$ cat config.mk
export PLATFORM = asap7
export DESIGN_NAME = vec_alu_seq_flat
export DESIGN_NICKNAME = d
export VERILOG_FILES = /design/src/rtl/vec_alu_seq_pkg.sv /design/src/rtl/vec_alu_seq_if.sv /design/src/rtl/vec_alu_seq_alu.sv /design/src/rtl/vec_alu_seq.sv /design/src/flat_wrapper.sv
export SDC_FILE = /design/constraint.sdc
export NUM_CORES = 1
export LEC_CHECK = 0
export ABC_CLOCK_PERIOD_IN_PS = 2130
export BUFFER_PORTS_ARGS = -buffer_cell BUFx2_ASAP7_75t_R
export CORE_AREA = 1.5 1.5 23.9 17.4
export CORNER = WC
export CTS_CLUSTER_SIZE = 16
export DETAILED_ROUTE_END_ITERATION = 7
export DIE_AREA = 0 0 25.4 18.9
export PLACE_DENSITY = 0.93
export SYNTH_ARGS = -nofsm -noshare
export SYNTH_HDL_FRONTEND = slang
export SYNTH_SLANG_ARGS = --single-unit
$ cat constraint.sdc
# times in ps, capacitances in fF
create_clock -name clk -period 2130 [get_ports clk]
set_input_delay 532.5 -clock clk [delete_from_list [all_inputs] [get_ports clk]]
set_output_delay 532.5 -clock clk [all_outputs]
set_load 1 [all_outputs]
$ cat src/rtl/vec_alu_seq_pkg.sv
// Shared constants, opcodes, FSM states and address packing for the vector ALU sequencer.
package vec_pkg;

    localparam int VLEN    = 8;
    localparam int NREG    = 8;
    localparam int DATA_W  = 32;
    localparam int REG_AW  = $clog2(NREG);
    localparam int ELEM_AW = $clog2(VLEN);
    localparam int ADDR_W  = REG_AW + ELEM_AW;

    localparam logic [3:0] OP_ADD = 4'd0;
    localparam logic [3:0] OP_SUB = 4'd1;
    localparam logic [3:0] OP_XOR = 4'd2;
    localparam logic [3:0] OP_OR  = 4'd3;
    localparam logic [3:0] OP_AND = 4'd4;
    localparam logic [3:0] OP_SLL = 4'd5;
    localparam logic [3:0] OP_SRL = 4'd6;
    localparam logic [3:0] OP_SRA = 4'd7;

    typedef enum logic [1:0] {IDLE, RUN, FIN} state_t;

    // Register-file address: register index in the high bits, element index in the low bits.
    function automatic logic [ADDR_W-1:0] pack_addr(input logic [REG_AW-1:0] r,
                                                    input logic [ELEM_AW-1:0] e);
        return {r, e};
    endfunction

endpackage

$ cat src/rtl/vec_alu_seq_if.sv
// Command handshake and register-file bus of the vector ALU sequencer.
// VSEQ_MASK_EN adds the per-element command mask.
interface vec_alu_seq_if;
    import vec_pkg::*;

    logic                cmd_valid;
    logic                cmd_ready;
    logic [3:0]          cmd_op;
    logic [REG_AW-1:0]   cmd_vd;
    logic [REG_AW-1:0]   cmd_vs1;
    logic [REG_AW-1:0]   cmd_vs2;
    logic [ELEM_AW:0]    cmd_vl;
`ifdef VSEQ_MASK_EN
    logic [VLEN-1:0]     cmd_mask;
`endif
    logic [ADDR_W-1:0]   rf_raddr1;
    logic [ADDR_W-1:0]   rf_raddr2;
    logic [DATA_W-1:0]   rf_rdata1;
    logic [DATA_W-1:0]   rf_rdata2;
    logic                rf_we;
    logic [ADDR_W-1:0]   rf_waddr;
    logic [DATA_W-1:0]   rf_wdata;
    logic                done;
    logic                err;
    logic [VLEN-1:0]     zmask;

    modport master (
        output cmd_valid, cmd_op, cmd_vd, cmd_vs1, cmd_vs2, cmd_vl,
`ifdef VSEQ_MASK_EN
        output cmd_mask,
`endif
        output rf_rdata1, rf_rdata2,
        input  cmd_ready, rf_raddr1, rf_raddr2, rf_we, rf_waddr, rf_wdata,
        input  done, err, zmask
    );

    modport slave (
        input  cmd_valid, cmd_op, cmd_vd, cmd_vs1, cmd_vs2, cmd_vl,
`ifdef VSEQ_MASK_EN
        input  cmd_mask,
`endif
        input  rf_rdata1, rf_rdata2,
        output cmd_ready, rf_raddr1, rf_raddr2, rf_we, rf_waddr, rf_wdata,
        output done, err, zmask
    );

endinterface

$ cat src/rtl/vec_alu_seq_alu.sv
// Shared 32-bit combinational scalar ALU; unknown opcodes produce zero.
module vec_alu_seq_alu
    import vec_pkg::*;
(
    input  logic [3:0]        op,
    input  logic [DATA_W-1:0] a,
    input  logic [DATA_W-1:0] b,
    output logic [DATA_W-1:0] result,
    output logic              zero
);

    always_comb begin
        result = '0;
        case (op)
            OP_ADD:  result = a + b;
            OP_SUB:  result = a - b;
            OP_XOR:  result = a ^ b;
            OP_OR:   result = a | b;
            OP_AND:  result = a & b;
            OP_SLL:  result = a << b[4:0];
            OP_SRL:  result = a >> b[4:0];
            OP_SRA:  result = $unsigned($signed(a) >>> b[4:0]);
            default: result = '0;
        endcase
    end

    assign zero = (result == '0);

endmodule

$ cat src/rtl/vec_alu_seq.sv
// Vector ALU sequencer: streams one element per cycle through the shared scalar ALU.
// Optional per-element write mask enabled by defining VSEQ_MASK_EN.
module vec_alu_seq
    import vec_pkg::*;
(
    input  logic          clk,
    input  logic          rst_n,
    vec_alu_seq_if.slave  bus
);

    state_t              state;
    logic [3:0]          op_q;
    logic [REG_AW-1:0]   vd_q;
    logic [REG_AW-1:0]   vs1_q;
    logic [REG_AW-1:0]   vs2_q;
    logic [ELEM_AW:0]    vl_q;
    logic [ELEM_AW-1:0]  elem;
    logic [DATA_W-1:0]   alu_result;
    logic                alu_zero;
    logic                elem_on;
    logic                elem_last;
`ifdef VSEQ_MASK_EN
    logic [VLEN-1:0]     mask_q;
    assign elem_on = mask_q[elem];
`else
    assign elem_on = 1'b1;
`endif

    assign bus.rf_raddr1 = pack_addr(vs1_q, elem);
    assign bus.rf_raddr2 = pack_addr(vs2_q, elem);
    assign elem_last     = (({1'b0, elem} + (ELEM_AW+1)'(1)) == vl_q);

    vec_alu_seq_alu u_alu (
        .op     (op_q),
        .a      (bus.rf_rdata1),
        .b      (bus.rf_rdata2),
        .result (alu_result),
        .zero   (alu_zero)
    );

    // cmd_ready is registered so it stays low through reset and for the cycle carrying done.
    always_ff @(posedge clk) begin
        if (!rst_n) begin
            state         <= IDLE;
            bus.cmd_ready <= 1'b0;
            bus.rf_we     <= 1'b0;
            bus.rf_waddr  <= '0;
            bus.rf_wdata  <= '0;
            bus.done      <= 1'b0;
            bus.err       <= 1'b0;
            bus.zmask     <= '0;
            op_q          <= '0;
            vd_q          <= '0;
            vs1_q         <= '0;
            vs2_q         <= '0;
            vl_q          <= '0;
            elem          <= '0;
`ifdef VSEQ_MASK_EN
            mask_q        <= '0;
`endif
        end else begin
            bus.rf_we <= 1'b0;
            bus.done  <= 1'b0;
            bus.err   <= 1'b0;
            case (state)
                IDLE: begin
                    if (bus.cmd_ready && bus.cmd_valid) begin
                        bus.cmd_ready <= 1'b0;
                        op_q          <= bus.cmd_op;
                        vd_q          <= bus.cmd_vd;
                        vs1_q         <= bus.cmd_vs1;
                        vs2_q         <= bus.cmd_vs2;
                        vl_q          <= bus.cmd_vl;
                        elem          <= '0;
                        bus.zmask     <= '0;
`ifdef VSEQ_MASK_EN
                        mask_q        <= bus.cmd_mask;
`endif
                        if (bus.cmd_vl == '0 || bus.cmd_op > OP_SRA)
                            state <= FIN;
                        else
                            state <= RUN;
                    end else begin
                        bus.cmd_ready <= 1'b1;
                    end
                end
                RUN: begin
                    bus.rf_we       <= elem_on;
                    bus.rf_waddr    <= pack_addr(vd_q, elem);
                    bus.rf_wdata    <= alu_result;
                    bus.zmask[elem] <= alu_zero & elem_on;
                    if (elem_last) begin
                        state    <= IDLE;
                        bus.done <= 1'b1;
                    end else begin
                        elem <= elem + ELEM_AW'(1);
                    end
                end
                FIN: begin
                    bus.done <= 1'b1;
                    bus.err  <= (op_q > OP_SRA);
                    state    <= IDLE;
                end
                default: state <= IDLE;
            endcase
        end
    end

endmodule

$ cat src/flat_wrapper.sv
// flat-port wrapper written by rule: the top's interface ports become plain ports
module vec_alu_seq_flat import vec_pkg::*;
  (clk, rst_n, bus_cmd_valid, bus_cmd_op, bus_cmd_vd, bus_cmd_vs1, bus_cmd_vs2, bus_cmd_vl, bus_rf_rdata1, bus_rf_rdata2, bus_cmd_ready, bus_rf_raddr1, bus_rf_raddr2, bus_rf_we, bus_rf_waddr, bus_rf_wdata, bus_done, bus_err, bus_zmask);
  vec_alu_seq_if bus_i ();
  input  logic clk;
  input  logic rst_n;
  input wire logic [$bits(bus_i.cmd_valid)-1:0] bus_cmd_valid;
  input wire logic [$bits(bus_i.cmd_op)-1:0] bus_cmd_op;
  input wire logic [$bits(bus_i.cmd_vd)-1:0] bus_cmd_vd;
  input wire logic [$bits(bus_i.cmd_vs1)-1:0] bus_cmd_vs1;
  input wire logic [$bits(bus_i.cmd_vs2)-1:0] bus_cmd_vs2;
  input wire logic [$bits(bus_i.cmd_vl)-1:0] bus_cmd_vl;
  input wire logic [$bits(bus_i.rf_rdata1)-1:0] bus_rf_rdata1;
  input wire logic [$bits(bus_i.rf_rdata2)-1:0] bus_rf_rdata2;
  output wire logic [$bits(bus_i.cmd_ready)-1:0] bus_cmd_ready;
  output wire logic [$bits(bus_i.rf_raddr1)-1:0] bus_rf_raddr1;
  output wire logic [$bits(bus_i.rf_raddr2)-1:0] bus_rf_raddr2;
  output wire logic [$bits(bus_i.rf_we)-1:0] bus_rf_we;
  output wire logic [$bits(bus_i.rf_waddr)-1:0] bus_rf_waddr;
  output wire logic [$bits(bus_i.rf_wdata)-1:0] bus_rf_wdata;
  output wire logic [$bits(bus_i.done)-1:0] bus_done;
  output wire logic [$bits(bus_i.err)-1:0] bus_err;
  output wire logic [$bits(bus_i.zmask)-1:0] bus_zmask;
  assign bus_i.cmd_valid = bus_cmd_valid;
  assign bus_i.cmd_op = bus_cmd_op;
  assign bus_i.cmd_vd = bus_cmd_vd;
  assign bus_i.cmd_vs1 = bus_cmd_vs1;
  assign bus_i.cmd_vs2 = bus_cmd_vs2;
  assign bus_i.cmd_vl = bus_cmd_vl;
  assign bus_i.rf_rdata1 = bus_rf_rdata1;
  assign bus_i.rf_rdata2 = bus_rf_rdata2;
  assign bus_cmd_ready = bus_i.cmd_ready;
  assign bus_rf_raddr1 = bus_i.rf_raddr1;
  assign bus_rf_raddr2 = bus_i.rf_raddr2;
  assign bus_rf_we = bus_i.rf_we;
  assign bus_rf_waddr = bus_i.rf_waddr;
  assign bus_rf_wdata = bus_i.rf_wdata;
  assign bus_done = bus_i.done;
  assign bus_err = bus_i.err;
  assign bus_zmask = bus_i.zmask;
  vec_alu_seq u_core (.clk(clk), .rst_n(rst_n), .bus(bus_i));
endmodule
# --- Yosys cells after proc, flatten, opt, wreduce, memory -nomap -nowiden ---
# Cells that the tools add are included.
totals:
  regBits: 72
  mem_count: 0
  rom_bits: 0
  input_bits: 84
  out_inout_bits: 62
  mem_bits_rw: 0
  latch_bits: 0
  wordCells: 71
classes:
  mux: 17
  n_mul: 0
  n_eq_ne: 13
  addsub: 4
  reduce_logical: 13
  order_cmp: 4
  bitwise: 3
  shift: 3
  div_mod_pow: 0
ops:
  columns: ["operator", "count"]
  rows:
  - ["one-hot mux 32 bit (8 select lines)", 1]
  - ["adder 32 bit", 1]
  - ["bitwise AND 32 bit", 1]
  - ["zero test 32 bit", 1]
  - ["bitwise OR 32 bit", 1]
  - ["<< shifter 32 x 5 -> 32 bit", 1]
  - ["right shift 32 x 5 -> 32 bit", 1]
  - [">>> shifter 32 x 5 -> 32 bit", 1]
  - ["subtractor 32 bit", 1]
  - ["bitwise XOR 32 bit", 1]
  - ["equality test 4 x 3 -> 1 bit (second input constant)", 4]
  - ["one-hot mux 8 bit (2 select lines)", 1]
  - ["bitwise mux 8 bit", 1]
  - ["equality test 4 x 2 -> 1 bit (second input constant)", 2]
  - ["greater-than comparator 4 x 3 -> 1 bit (second input constant)", 2]
  - ["zero test 4 bit", 2]
  - ["two-way mux 8 bit", 1]
  - ["AND reduction 2 bit", 4]
  - ["two-way mux 2 bit", 3]
  - ["two-way mux 3 bit", 2]
  - ["one-hot mux 3 bit (2 select lines)", 1]
  - ["adder 3 x 1 -> 4 bit (second input constant)", 1]
  - ["equality test 4 x 1 -> 1 bit (second input constant)", 1]
  - ["equality test 4 bit", 1]
  - ["16 further kinds", 21]

# --- Longest topological paths before layout ---
# Gate-level depths: netlist of run 1.
logic_depth:
  ltp_word: 6
  depth_mapped: 20
  ltp_nobuf: 16

# --- Modules after synthesis ---
# A second synthesis of run 1 with hierarchy kept.
unflattened:
  cells_unflattened: 1907
  area_unflattened_um2: 203.158
by_module_without_submodules:
  columns: ["module", "cells_per_inst", "area_each_um2", "seq_area_each_um2", "instances"]
  rows:
  - ["vec_alu_seq_alu", 1497, 154.052, 0.000, 1]
  - ["vec_alu_seq", 410, 49.105, 20.995, 1]

# --- Worst setup path before layout of run 1 ---
# OpenSTA, ideal clock, no wires.
synth_path:
  kind: "in2reg"
  startpoint: "in bus_rf_rdata2[1]"
  endpoint: "reg, netlist name u_core.bus.zmask[6]"
  stages: 20
  setup_time_ps: 27.3
  arrival_time_ps: 1501.2
  required_ps: 2102.7
  path_slack_ps: 601.5
  path_buffers: 6
  cell_sequence: "BUFx3 -> BUFx2 -> BUFx2 -> BUFx2 -> BUFx2 -> XNOR2x2 -> FAx1 -> AND3x1 -> OAI22x1 -> AO32x1 -> OA211x2 -> OR5x1 -> AND3x1 -> OAI21x1 -> AND4x1 -> AND5x1 -> AND5x1 -> AND5x2 -> AO32x1 -> BUFx3"
synth_via:
  elab_chain_len: 5
  elab_cells_between_ends: 12
synth_lines:
  columns: ["item", "line_no", "source"]
  rows:
  - ["start: declaration", "flat_wrapper.sv:14", "input wire logic [$bits(bus_i.rf_rdata2)-1:0] bus_rf_rdata2;"]
  - ["subtractor 32 bit, or another cell as far along", "vec_alu_seq_alu.sv:16", "OP_SUB: result = a - b;"]
  - ["one-hot mux 32 bit (8 select lines) *", "vec_alu_seq_alu.sv:14", "case (op)"]
  - ["zero test 32 bit *", "vec_alu_seq_alu.sv:27", "assign zero = (result == '0);"]
  - ["bitwise mux 8 bit *", "vec_alu_seq.sv:91", "bus.zmask[elem] <= alu_zero & elem_on;"]
  - ["one-hot mux 8 bit (2 select lines) *", "vec_alu_seq.sv:65", "case (state)"]
# Every way passes the cells marked *; elsewhere a longest branch is shown, timed or not.
# A chain may end at the register's enable or synchronous reset.

# --- Worst setup path after layout of run 1 ---
layout_path:
  startpoint: "in bus_rf_rdata2[0]"
  endpoint: "reg, netlist name u_core.bus.zmask[4]"
layout_via:
  elab_chain_len: 5
  elab_cells_between_ends: 12
layout_lines:
  columns: ["item", "line_no"]
  rows:
  - ["subtractor 32 bit, or another cell as far along", "vec_alu_seq_alu.sv:16"]
  - ["one-hot mux 32 bit (8 select lines) *", "vec_alu_seq_alu.sv:14"]
  - ["zero test 32 bit *", "vec_alu_seq_alu.sv:27"]
  - ["bitwise mux 8 bit *", "vec_alu_seq.sv:91"]
  - ["one-hot mux 8 bit (2 select lines) *", "vec_alu_seq.sv:65"]
# Marked as above.

==> summary.txt, run 1 <==
Status = finished, final reports clean
Gr ovfl total = 0
Power density over the cells = 930.8 nW/um^2
Fill cell count = 1,553
Core area = 350.1 sq um
Post-synth top cells = BUFx2, OA211x2, AO21x1
Fin nets = 1,980
Clk buf depth = 2
Crit Path Category = in2reg
Most common cell in the netlist = BUFx2
Post-Place Worst Slack = 599.9 ps
Internal = 0.1189 mW
Layout area overhead = 1.057%
Setup TNS = 0 ps
Worst hold path type = reg2reg
Die width = 25.40 um
Number of max-cap violations = 0
CP bufs+invs = 2
RSZ-0062 raised after global routing = false
Kind of end point of the critical path = flip-flop
Cell taking the most area after synthesis = OA211x2
FF+latch count, synth = 72
Worst setup SP type = input pin
Die Height = 18.90 um
FFs w/ async S/R, synth = 0
Worst slew margin = 0.1261
Final Max Tran Viols = 0
Std cell rows = 58
Root Driver = BUFx8
Max Clk Rate = 678.7 MHz
Hold Fails Final Rpt = 0
Crit share post-route = 0.6917
Setup violators final = 0
Cell leakage power = 2472 nW
Layout cell share with drive strength beyond 1 = 0.4511
Crit path max fanout = 89
Gr usage total = 0.1546
Clock Sinks = 72
H-tree depth = 3
Clk pwr share = 0.241
Worst IR Drop VDD = 0.0006028 V
Number of hold buffers added after cts = 0
Top cells by area, synth = OA211x2, DFFHQNx1, AO21x1
CTS clk-pin slew, worst paths = 16 ps
Kind of cell adding the most delay to the critical path = simple AND/OR/NAND/NOR gates
Combinational Power Share = 0.573
Setup bufs post-CTS = 0
Post-synthesis sequential area ratio = 0.1008
ANT nets after route = 0
Sw frac = 0.3806
Post-CTS sizing = 0
Fin Clk Skew = 5.400 ps
First-pass GRT wire length = 9578 um
CP max stage cell = BUFx5
Final Wtd Congestion = 0.7184
Synth unique cells = 49
Worst reg2reg setup slack = 927 ps
Worst Path Required = 2187 ps
Die Area = 480.1 sq um
Vias in the first global route = 17,100
Mean number of vias per cell = 10.12
Largest net degree at the start of global routing = 90
Vias = 20,400
Post-DP HPWL = 5006 um
Clock latency on the worst-skew pair = 86 ps
Syn Inst Count = 1,953
Mapped Avg Cell Area = 0.1066 sq um
Top Ports = 146
Hold WS = 85.71 ps
Largest stage delay, worst path = 94 ps
CTS tree = built
First drt pass iteration count = 7
Wirelength, routed = 6531 um
Synth top area share = 0.1165
CP arrival = 1530 ps
Reg power frac = 0.186
DRC violations left = 0
Iteration-0 DRC Markers = 939
# port buffers = 145
Syn nets = 2,038
Cts bufs inserted = 9
Ys flop type = DFFHQNx1
Minimum clock period = 1473 ps
Post-Syn Area = 208.3 sq um
Initial Utilization = 0.5949
Sw Pwr = 0.07457 mW
Final worst slack = 656.6 ps
WL/cell = 3.240 um
Worst path cell trace = BUFx5, INVx1, AO21x1, XNOR2x2, FAx1, AND3x1, OAI22x1, AO32x1, OA211x2, OR5x1, AND3x1, OAI21x1, AND4x1, AND5x1, AND5x1, AND5x2, AO32x1
Worst-margin pin slew = 279.7 ps
Synth warn = 1
Number of diodes = 0
Total chip power = 0.1959 mW
-- final timing paths --
kind / startpoint / depth (start not counted) / to
worst max-delay path: bus_rf_rdata2[0] / 17 / u_core.bus.zmask[4]$_SDFFE_PN0P_
worst min register to register: u_core.bus.cmd_ready$_SDFFE_PN0P_ / 1 / u_core.bus.cmd_ready$_SDFFE_PN0P_
worst min-delay path: u_core.bus.cmd_ready$_SDFFE_PN0P_ / 1 / u_core.bus.cmd_ready$_SDFFE_PN0P_
worst max register to register: u_core.op_q[3]$_SDFFE_PN0P_ / 15 / u_core.bus.zmask[4]$_SDFFE_PN0P_
-- final cells by class --
type	instances	area, sq um	area share
Clock inverter	1	0.07290	0.0003464
Multi-Input combinational cell	1502	163.2	0.7754
Sequential cell	72	21.01	0.09983
Inverter	146	6.459	0.03069
Tap cell	116	3.383	0.01607
Timing Repair Buffer	164	12.09	0.05743
Clock buffer	15	4.257	0.02023
-- cell families after synthesis --
group                      after synthesis  synth area share
AOI/OAI and AO/OA                      764            0.4319
and+or+nand+nor                        657            0.2911
DFF                                     72            0.1008
adders and majority gates               16           0.01043
xor gates and xnor gates                65           0.05020
buffers and inverters                  379            0.1156
-- through the flow --
| step | std cells | cell area [sq um] | utilization |
|---|---|---|---|
| 2_1_floorplan | 1953 | 208.3 | - |
| 6_report | 2016 | 210.5 | 0.6012 |
| 5_1_grt | 2016 | 210.5 | 0.6012 |
| 4_1_cts | 2016 | 210.5 | 0.6012 |
| 3_3_place_gp | 2000 | 206.1 | 0.5888 |
| 3_5_place_dp | 2000 | 206.1 | 0.5888 |
-- registers in the layout, summed over array words and instances, names as in the netlist --
name,count
u_core.bus.rf_waddr,6
u_core.bus.cmd_ready,1
u_core.bus.err,1
u_core.bus.rf_wdata,32
u_core.bus.done,1
u_core.bus.zmask,8
u_core.op_q,4
u_core.vd_q,3
u_core.bus.rf_we,1
u_core.vl_q,4
u_core.state,2
u_core.vs1_q,3
u_core.vs2_q,3
u_core.elem,3
-- layer usage --
metal  track usage  routed length (um)
M2          0.3434                1753
M3          0.2920                2923
M4         0.08171                1476
M5         0.03787                 326
M6        0.002552                  46
M7       0.0006996                   4
-- layout by cell type, fill, tap and decap left out, types with 4 or more instances in the layout --
cell type | netlist | routed
AND3x1 | 67 | 67
AO222x2 | 4 | 4
OA222x2 | 19 | 19
XNOR2x2 | 56 | 56
OR2x2 | 65 | 65
MAJx2 | 15 | 15
OR3x1 | 94 | 94
OAI21x1 | 48 | 48
AND5x1 | 10 | 10
NOR3x1 | 7 | 7
AO32x1 | 16 | 16
AOI211x1 | 14 | 14
DFFHQNx1 | 72 | 71
OA21x2 | 132 | 132
AO211x2 | 12 | 12
NAND2x1 | 158 | 158
AOI221x1 | 5 | 5
INVx1 | 146 | 142
AND2x2 | 110 | 110
AO21x1 | 186 | 186
OA221x2 | 4 | 4
AO221x1 | 23 | 23
AOI22x1 | 14 | 14
AO22x1 | 9 | 9
NOR2x1 | 65 | 65
OA211x2 | 208 | 208
OA22x2 | 14 | 14
BUFx2 | 211 | 159
OA31x2 | 9 | 9
XOR2x2 | 7 | 7
AO31x2 | 8 | 8
OR5x1 | 8 | 8
AOI21x1 | 29 | 29
BUFx16f | 0 | 8
OAI22x1 | 7 | 7
NAND3x1 | 11 | 11
AND4x1 | 26 | 26
OR4x1 | 30 | 30
-- power by group through the flow --
stage	Clock [mW]	Sequential, mW	Combinational [mW]
2_1_floorplan	0	0.0365	0.0963
3_3_place_gp	0	0.0372	0.106
3_5_place_dp	0	0.0372	0.108
4_1_cts	0.0471	0.0364	0.109
5_1_grt	0.0485	0.0365	0.114
6_report	0.0473	0.0365	0.112
Power figures use the tool's default switching activity.
==> run 2: changes to the inputs <==
--- a/config.mk
+++ b/config.mk
@@ -5,14 +5,14 @@
 export SDC_FILE = /design/constraint.sdc
 export NUM_CORES = 1
 export LEC_CHECK = 0
-export ABC_CLOCK_PERIOD_IN_PS = 2130
+export ABC_CLOCK_PERIOD_IN_PS = 1190
 export BUFFER_PORTS_ARGS = -buffer_cell BUFx2_ASAP7_75t_R
-export CORE_AREA = 1.5 1.5 23.9 17.4
+export CORE_AREA = 1.5 1.5 24.7 18
 export CORNER = WC
 export CTS_CLUSTER_SIZE = 16
 export DETAILED_ROUTE_END_ITERATION = 7
-export DIE_AREA = 0 0 25.4 18.9
-export PLACE_DENSITY = 0.93
+export DIE_AREA = 0 0 26.2 19.5
+export PLACE_DENSITY = 0.91
 export SYNTH_ARGS = -nofsm -noshare
 export SYNTH_HDL_FRONTEND = slang
 export SYNTH_SLANG_ARGS = --single-unit
==> constraint.sdc (replaced) <==
# times in ps, capacitances in fF
create_clock -name clk -period 1190 [get_ports clk]
set_input_delay 297.5 -clock clk [delete_from_list [all_inputs] [get_ports clk]]
set_output_delay 297.5 -clock clk [all_outputs]
set_load 1 [all_outputs]
==> run 2 against run 1 <==
Against the previous run:
- the flow now finishes with violations (slew limit)
- total power rose by 82%
- non-clock buffer count grew 29
- clock power is 89% higher
- count of clock-buffer cells in the layout is 1 lower
- setup slack worse by 630 ps
- global-route usage is 0.73 points lower
- first-iteration DRC count down 24%
- critical path type unchanged
- critical endpoint is now u_core.bus.zmask[3]$_SDFFE_PN0P_
- largest cell class unchanged
- largest power group unchanged
- highest routed layer is now M6
==> summary.txt, run 2 (synthesis gave the netlist of run 1 again) <==
Status = finished, violations left
Failing checks = slew limit
Post-DP HPWL = 5100 um (+1.9%)
Clk buf depth = 2 (unchanged)
Vias = 20,670 (+1.3%)
Largest Register = u_core.bus.rf_wdata
Kind of end point of the critical path = flip-flop
Most common cell after layout, fill and taps aside = OA211x2
Vias in the first global route = 17,190 (+0.51%)
RSZ-0062 raised after global routing = false
Clk pwr share = 0.251 (+0.010)
First drt pass iteration count = 5 (-2)
GR Util M3 = 0.2745 (-0.01760)
Fill cell count = 1,653 (+6.4%)
DRC violations left = 0 (unchanged)
Placed cells = 2,033 (+1.7%)
Die Area = 510.9 sq um (+6.4%)
Number of max-cap violations = 0 (unchanged)
Largest net degree at the start of global routing = 92 (+2.2%)
Worst hold path type = reg2reg
Biggest regs = u_core.bus.rf_wdata: 32 flops, u_core.bus.zmask: 8 flops, u_core.bus.rf_waddr: 6 flops
Crit share post-route = 0.9745
Core area = 375.3 sq um (+7.2%)
CP arrival = 1216 ps (-314 ps)
Max Clk Rate = 862.3 MHz
CTS tree = built
Worst slew margin = -0.005526 (-0.1316)
Commonest non-fill, non-tap cells in the layout = OA211x2, AO21x1, BUFx2
Die Height = 19.50 um (+3.2%)
Total chip power = 0.3564 mW (+82%)
H-tree depth = 3 (unchanged)
Post-CTS sizing = 0 (unchanged)
Minimum clock period = 1160 ps
WL/cell = 3.243 um (+0.11%)
Number of diodes = 0 (unchanged)
Number of hold buffers added after cts = 0 (unchanged)
Number of flip-flops in the largest register = 32 (unchanged)
CTS clk-pin slew, worst paths = 16 ps (about the same)
Finished Layout Cells = 2,049 (+1.6%)
Die width = 26.20 um (+3.1%)
Cell leakage power = 2524 nW (+2.1%)
Initial Utilization = 0.5549 (-0.03993)
First-pass GRT wire length = 9666 um (+0.92%)
Sw frac = 0.3844 (+0.003718)
Top Ports = 146 (unchanged)
Root Driver = BUFx8
Placement-stage cell area = 208.8 sq um (+1.3%)
Combinational Power Share = 0.569 (-0.004)
Fin nets = 2,009 (+1.5%)
Reg power frac = 0.180 (-0.006)
Worst setup SP type = input pin
Crit path max fanout = 91 (+2.2%)
Worst-margin pin slew = 321.8 ps (+42.11 ps)
Cts bufs inserted = 9 (unchanged)
Setup TNS = 0 ps (unchanged)
Internal = 0.2169 mW (+82%)
ANT nets after route = 0 (unchanged)
GR peak layer = M2
Sw Pwr = 0.1370 mW (+84%)
Kind of cell adding the most delay to the critical path = simple AND/OR/NAND/NOR gates
Final worst slack = 30.32 ps (-626.3 ps)
Setup bufs post-CTS = 0 (unchanged)
Clock latency on the worst-skew pair = 87 ps (about the same)
CP max stage cell = NAND2x1
Gr usage total = 0.1472 (-0.007345)
Clock Sinks = 72 (unchanged)
Hold path startpoint = u_core.bus.cmd_ready$_SDFFE_PN0P_
CP bufs+invs = 2 (unchanged)
Worst path cell trace = BUFx5, BUFx5, NAND2x1, OA211x2, OA21x2, AO21x1, AO21x1, OA222x2, OR2x2, AND4x1, AND5x1, AND5x1, AND5x1, AND5x2, AO32x1
Power density over the cells = 1670 nW/um^2 (+79%)
Post-Place Worst Slack = 11.63 ps (-588.3 ps)
Final Wtd Congestion = 0.7122 (-0.86%)
Worst Path Required = 1247 ps (-940 ps)
Fin Clk Skew = 6.944 ps (+1.544 ps)
R2r startpoint = u_core.op_q[1]$_SDFFE_PN0P_
Largest stage delay, worst path = 97 ps (+3 ps)
GR Layer Usage M2 = 0.3243 (-0.01909)
Hold Fails Final Rpt = 0 (unchanged)
Most common cell on crit path = AND5x1
Final Max Tran Viols = 17 (+17)
Cell area after layout = 213.4 sq um (+1.4%)
Wirelength, routed = 6645 um (+1.7%)
Worst IR Drop VDD = 0.001222 V (+100%)
Mean number of vias per cell = 10.09 (-0.31%)
Layout cell share with drive strength beyond 1 = 0.4593 (+0.008253)
# port buffers = 145 (unchanged)
Origin of the worst setup path = bus_rf_rdata2[0]
Layout area overhead = 2.450%
Setup violators final = 0 (unchanged)
Std cell rows = 60 (+3.4%)
Crit Path Category = in2reg
Gr ovfl total = 0 (unchanged)
GR Util M4 = 0.08324 (+0.001531)
Iteration-0 DRC Markers = 713 (-24%)
-- run 2: cell types whose count changed in the layout (fill, tap and decap cells not counted), sizes merged --
cell and delta:
BUF +28, INV +1
-- run 2: final timing paths --
check,end,slack (ps),cells after the start
max,u_core.bus.zmask[3]$_SDFFE_PN0P_,30,15
min,u_core.bus.cmd_ready$_SDFFE_PN0P_,87,1
max reg2reg,u_core.bus.zmask[3]$_SDFFE_PN0P_,121,16
min reg2reg,u_core.bus.cmd_ready$_SDFFE_PN0P_,87,1
-- run 2: area by class of cell --
| cell class | instances | area (sq um) | area share |
|---|---|---|---|
| Clock buffer | 14 | 4.330 | 0.02030 |
| Clock inverter | 2 | 0.2187 | 0.001025 |
| Inverter | 146 | 6.459 | 0.03027 |
| Multi-Input combinational cell | 1502 | 163.2 | 0.7649 |
| Sequential cell | 72 | 21.01 | 0.09847 |
| Tap cell | 120 | 3.499 | 0.01640 |
| Timing Repair Buffer | 193 | 14.65 | 0.06868 |
-- run 2: metal layers --
layer / up-vias / wire [um]
M4: 456 / 1526
M6: 0 / 39
M1: 7017 / -
M7: - / 0
M5: 48 / 323
M3: 2757 / 2959
M2: 10390 / 1796
-- run 2: power groups by stage --
stage               clock, mW  sequential (mW)  combinational (mW)
detailed placement          0           0.0657               0.195
global placement            0           0.0656               0.192
global route           0.0907           0.0644               0.206
floorplan                   0           0.0653               0.172
CTS                    0.0888           0.0643               0.196
finish                 0.0894           0.0643               0.203
-- run 2: stage by stage --
| step | util | hold WS (ps) |
|---|---|---|
| 2_1_floorplan | - | 81.25 |
| 3_5_place_dp | 0.5564 | 85.11 |
| 6_report | 0.5685 | 87.25 |
| 5_1_grt | 0.5685 | 91.31 |
| 3_3_place_gp | 0.5564 | 84.43 |
| 4_1_cts | 0.5685 | 86.31 |
==> run 3: changes to the inputs <==
--- a/config.mk
+++ b/config.mk
@@ -7,11 +7,11 @@
 export LEC_CHECK = 0
 export ABC_CLOCK_PERIOD_IN_PS = 1190
 export BUFFER_PORTS_ARGS = -buffer_cell BUFx2_ASAP7_75t_R
-export CORE_AREA = 1.5 1.5 24.7 18
+export CORE_AREA = 2 2 25.2 18.5
 export CORNER = WC
 export CTS_CLUSTER_SIZE = 16
 export DETAILED_ROUTE_END_ITERATION = 7
-export DIE_AREA = 0 0 26.2 19.5
+export DIE_AREA = 0 0 27.2 20.5
 export PLACE_DENSITY = 0.91
 export SYNTH_ARGS = -nofsm -noshare
 export SYNTH_HDL_FRONTEND = slang
==> run 3 against run 2 <==
Against the previous run:
- the run still ends with slew limit unresolved
- clock power decreased by 8.6%
- final cell count unchanged
- sequential power is 0.8% higher
- global-route usage is 1.1 points lower
- setup slack worse by 16 ps
- register-to-register slack got worse by 16 ps
- count of clock-buffer cells in the layout did not move
- sequential share of layout area is essentially flat
- first-iteration DRC count is 25% higher
- fmax is 1.4% lower
- critical endpoint is now u_core.bus.zmask[0]$_SDFFE_PN0P_
- largest cell class unchanged
==> summary.txt, run 3 (synthesis gave the netlist of run 1 again) <==
Status = finished, violations left
Failing checks = slew limit
Post-Place Worst Slack = 10.72 ps (-0.9083 ps)
Root Driver = BUFx8
Gr usage total = 0.1361 (-0.01116)
Largest Register = u_core.bus.rf_wdata
Top Ports = 146 (unchanged)
First-pass GRT wire length = 9686 um (+0.21%)
Largest net degree at the start of global routing = 114 (+24%)
Worst-margin pin slew = 356.6 ps (+34.80 ps)
Wl on M2 = 1783 um (-0.72%)
Cts bufs inserted = 9 (unchanged)
Iteration-0 DRC Markers = 892 (+25%)
CP arrival = 1233 ps (+16 ps)
Crit path max fanout = 113 (+24%)
Worst Path Required = 1247 ps (about the same)
Power density over the cells = 1636 nW/um^2 (-2.0%)
Crit Path Category = in2reg
Number of hold buffers added after cts = 0 (unchanged)
Fin nets = 2,009 (unchanged)
CTS tree = built
Commonest non-fill, non-tap cells in the layout = OA211x2, AO21x1, BUFx2
Kind of end point of the critical path = flip-flop
Reg power frac = 0.186 (+0.006)
Std cell rows = 60 (unchanged)
Clock latency on the worst-skew pair = 85 ps (-2 ps)
Total chip power = 0.3484 mW (-2.3%)
Placed cells = 2,033 (unchanged)
Routed length on M4 = 1534 um (+0.52%)
Sw Pwr = 0.1347 mW (-1.7%)
DRC violations left = 0 (unchanged)
H-tree depth = 3 (unchanged)
Number of diodes = 0 (unchanged)
Hold WS = 86.32 ps (-0.9315 ps)
Worst hold path type = reg2reg
RSZ-0062 raised after global routing = false
Post-DP HPWL = 5140 um (+0.79%)
ANT nets after route = 0 (unchanged)
Final worst slack = 14.15 ps (-16.17 ps)
Cell leakage power = 2513 nW (-0.43%)
Die Area = 557.6 sq um (+9.1%)
Fill cell count = 1,691 (+2.3%)
First drt pass iteration count = 5 (unchanged)
Origin of the worst setup path = bus_rf_rdata2[0]
Hold path startpoint = u_core.bus.cmd_ready$_SDFFE_PN0P_
Final Max Tran Viols = 58 (+41)
Most common cell after layout, fill and taps aside = OA211x2
Clk pwr share = 0.235 (-0.016)
R2r startpoint = u_core.op_q[2]$_SDFFE_PN0P_
Final Wtd Congestion = 0.7161 (+0.55%)
Layout cell share with drive strength beyond 1 = 0.4593 (unchanged)
Max Clk Rate = 850.4 MHz (-1.4%)
Hold Crit Depth = 1 (unchanged)
Wirelength, routed = 6654 um (+0.14%)
Combinational Power Share = 0.580 (+0.011)
CTS clk-pin slew, worst paths = 16 ps (about the same)
Minimum clock period = 1176 ps (+16.17 ps)
Worst setup SP type = input pin
Core Util, Final = 0.5687 (about the same)
Internal = 0.2111 mW (-2.6%)
Core area = 374.4 sq um (-0.23%)
Worst IR Drop VDD = 0.0008923 V (-27%)
Vias = 20,500 (-0.81%)
Finished Layout Cells = 2,049 (unchanged)
Worst slew margin = -0.1143 (-0.1088)
Crit share post-route = 0.9881 (+0.01359)
Initial Utilization = 0.5562 (+0.001297)
Die Height = 20.50 um (+5.1%)
Sw frac = 0.3867 (+0.002325)
Die width = 27.20 um (+3.8%)
Vias in the first global route = 16,940 (-1.5%)
Setup bufs post-CTS = 0 (unchanged)
Post-CTS sizing = 0 (unchanged)
Gr ovfl total = 0 (unchanged)
Clock Sinks = 72 (unchanged)
Mean number of vias per cell = 10.01 (-0.81%)
Hold Fails Final Rpt = 0 (unchanged)
Number of flip-flops in the largest register = 32 (unchanged)
Setup TNS = 0 ps (unchanged)
Placement-stage cell area = 208.8 sq um (about the same)
Setup violators final = 0 (unchanged)
Fin Clk Skew = 5.327 ps (-1.618 ps)
# port buffers = 145 (unchanged)
FF-to-FF path depth = 16 (unchanged)
Cell area after layout = 212.9 sq um (-0.21%)
Number of max-cap violations = 0 (unchanged)
Biggest regs = u_core.bus.rf_wdata: 32 flops, u_core.bus.zmask: 8 flops, u_core.bus.rf_waddr: 6 flops
Routed wl M3 = 2954 um (-0.17%)
Clk buf depth = 2 (unchanged)
WL/cell = 3.247 um (+0.14%)
Layout area overhead = 2.233%
-- run 3: changes by cell type in the layout (fill, tap and decap cells not counted) --
cell,previous run,this run
BUFx2,176,178
INVx3,1,3
BUFx24,3,2
BUFx3,9,8
BUFx4f,0,1
BUFx5,7,6
INVx5,1,0
INVx6,1,0
-- run 3: routing by layer --
metal	up-vias	global-route usage	part of all wire
M5	45	0.03444	0.050
M7	-	0.0005124	0.00015
M4	410	0.07273	0.23
M3	2852	0.2570	0.44
M6	2	0.002381	0.0072
M2	10180	0.2996	0.27
M1	7018	-	-
-- run 3: layout make-up --
cell class | count | area (sq um) | area share
clock buffer | 14 | 4.010 | 0.01883
inverter | 146 | 6.459 | 0.03034
sequential | 72 | 21.01 | 0.09868
multi-input combinational | 1502 | 163.2 | 0.7665
timing repair buffer | 193 | 14.59 | 0.06855
clock inverter | 2 | 0.1458 | 0.0006848
tap | 120 | 3.499 | 0.01643
-- run 3: path summary, 6_finish.rpt --
path | slack, ps | to
min | 86 | u_core.bus.cmd_ready$_SDFFE_PN0P_
max | 14 | u_core.bus.zmask[0]$_SDFFE_PN0P_
min reg2reg | 86 | u_core.bus.cmd_ready$_SDFFE_PN0P_
max reg2reg | 105 | u_core.bus.zmask[0]$_SDFFE_PN0P_
-- run 3: power groups by stage --
stage / sequential [mW] / clock [mW] / combinational, mW
detailed placement: 0.0661 / 0 / 0.194
finish: 0.0648 / 0.0817 / 0.202
floorplan: 0.0653 / 0 / 0.172
global placement: 0.0660 / 0 / 0.191
CTS: 0.0647 / 0.0816 / 0.196
global route: 0.0648 / 0.0835 / 0.205
-- run 3: critical path: stages --
cell	delay (ps)
BUFx5	38
BUFx6f	56
NAND2x1	103
OA211x2	62
OA21x2	39
AO21x1	40
AO21x1	47
OA222x2	55
OR2x2	29
AND4x1	58
AND5x1	64
AND5x1	68
AND5x1	71
AND5x2	67
AO32x1	44
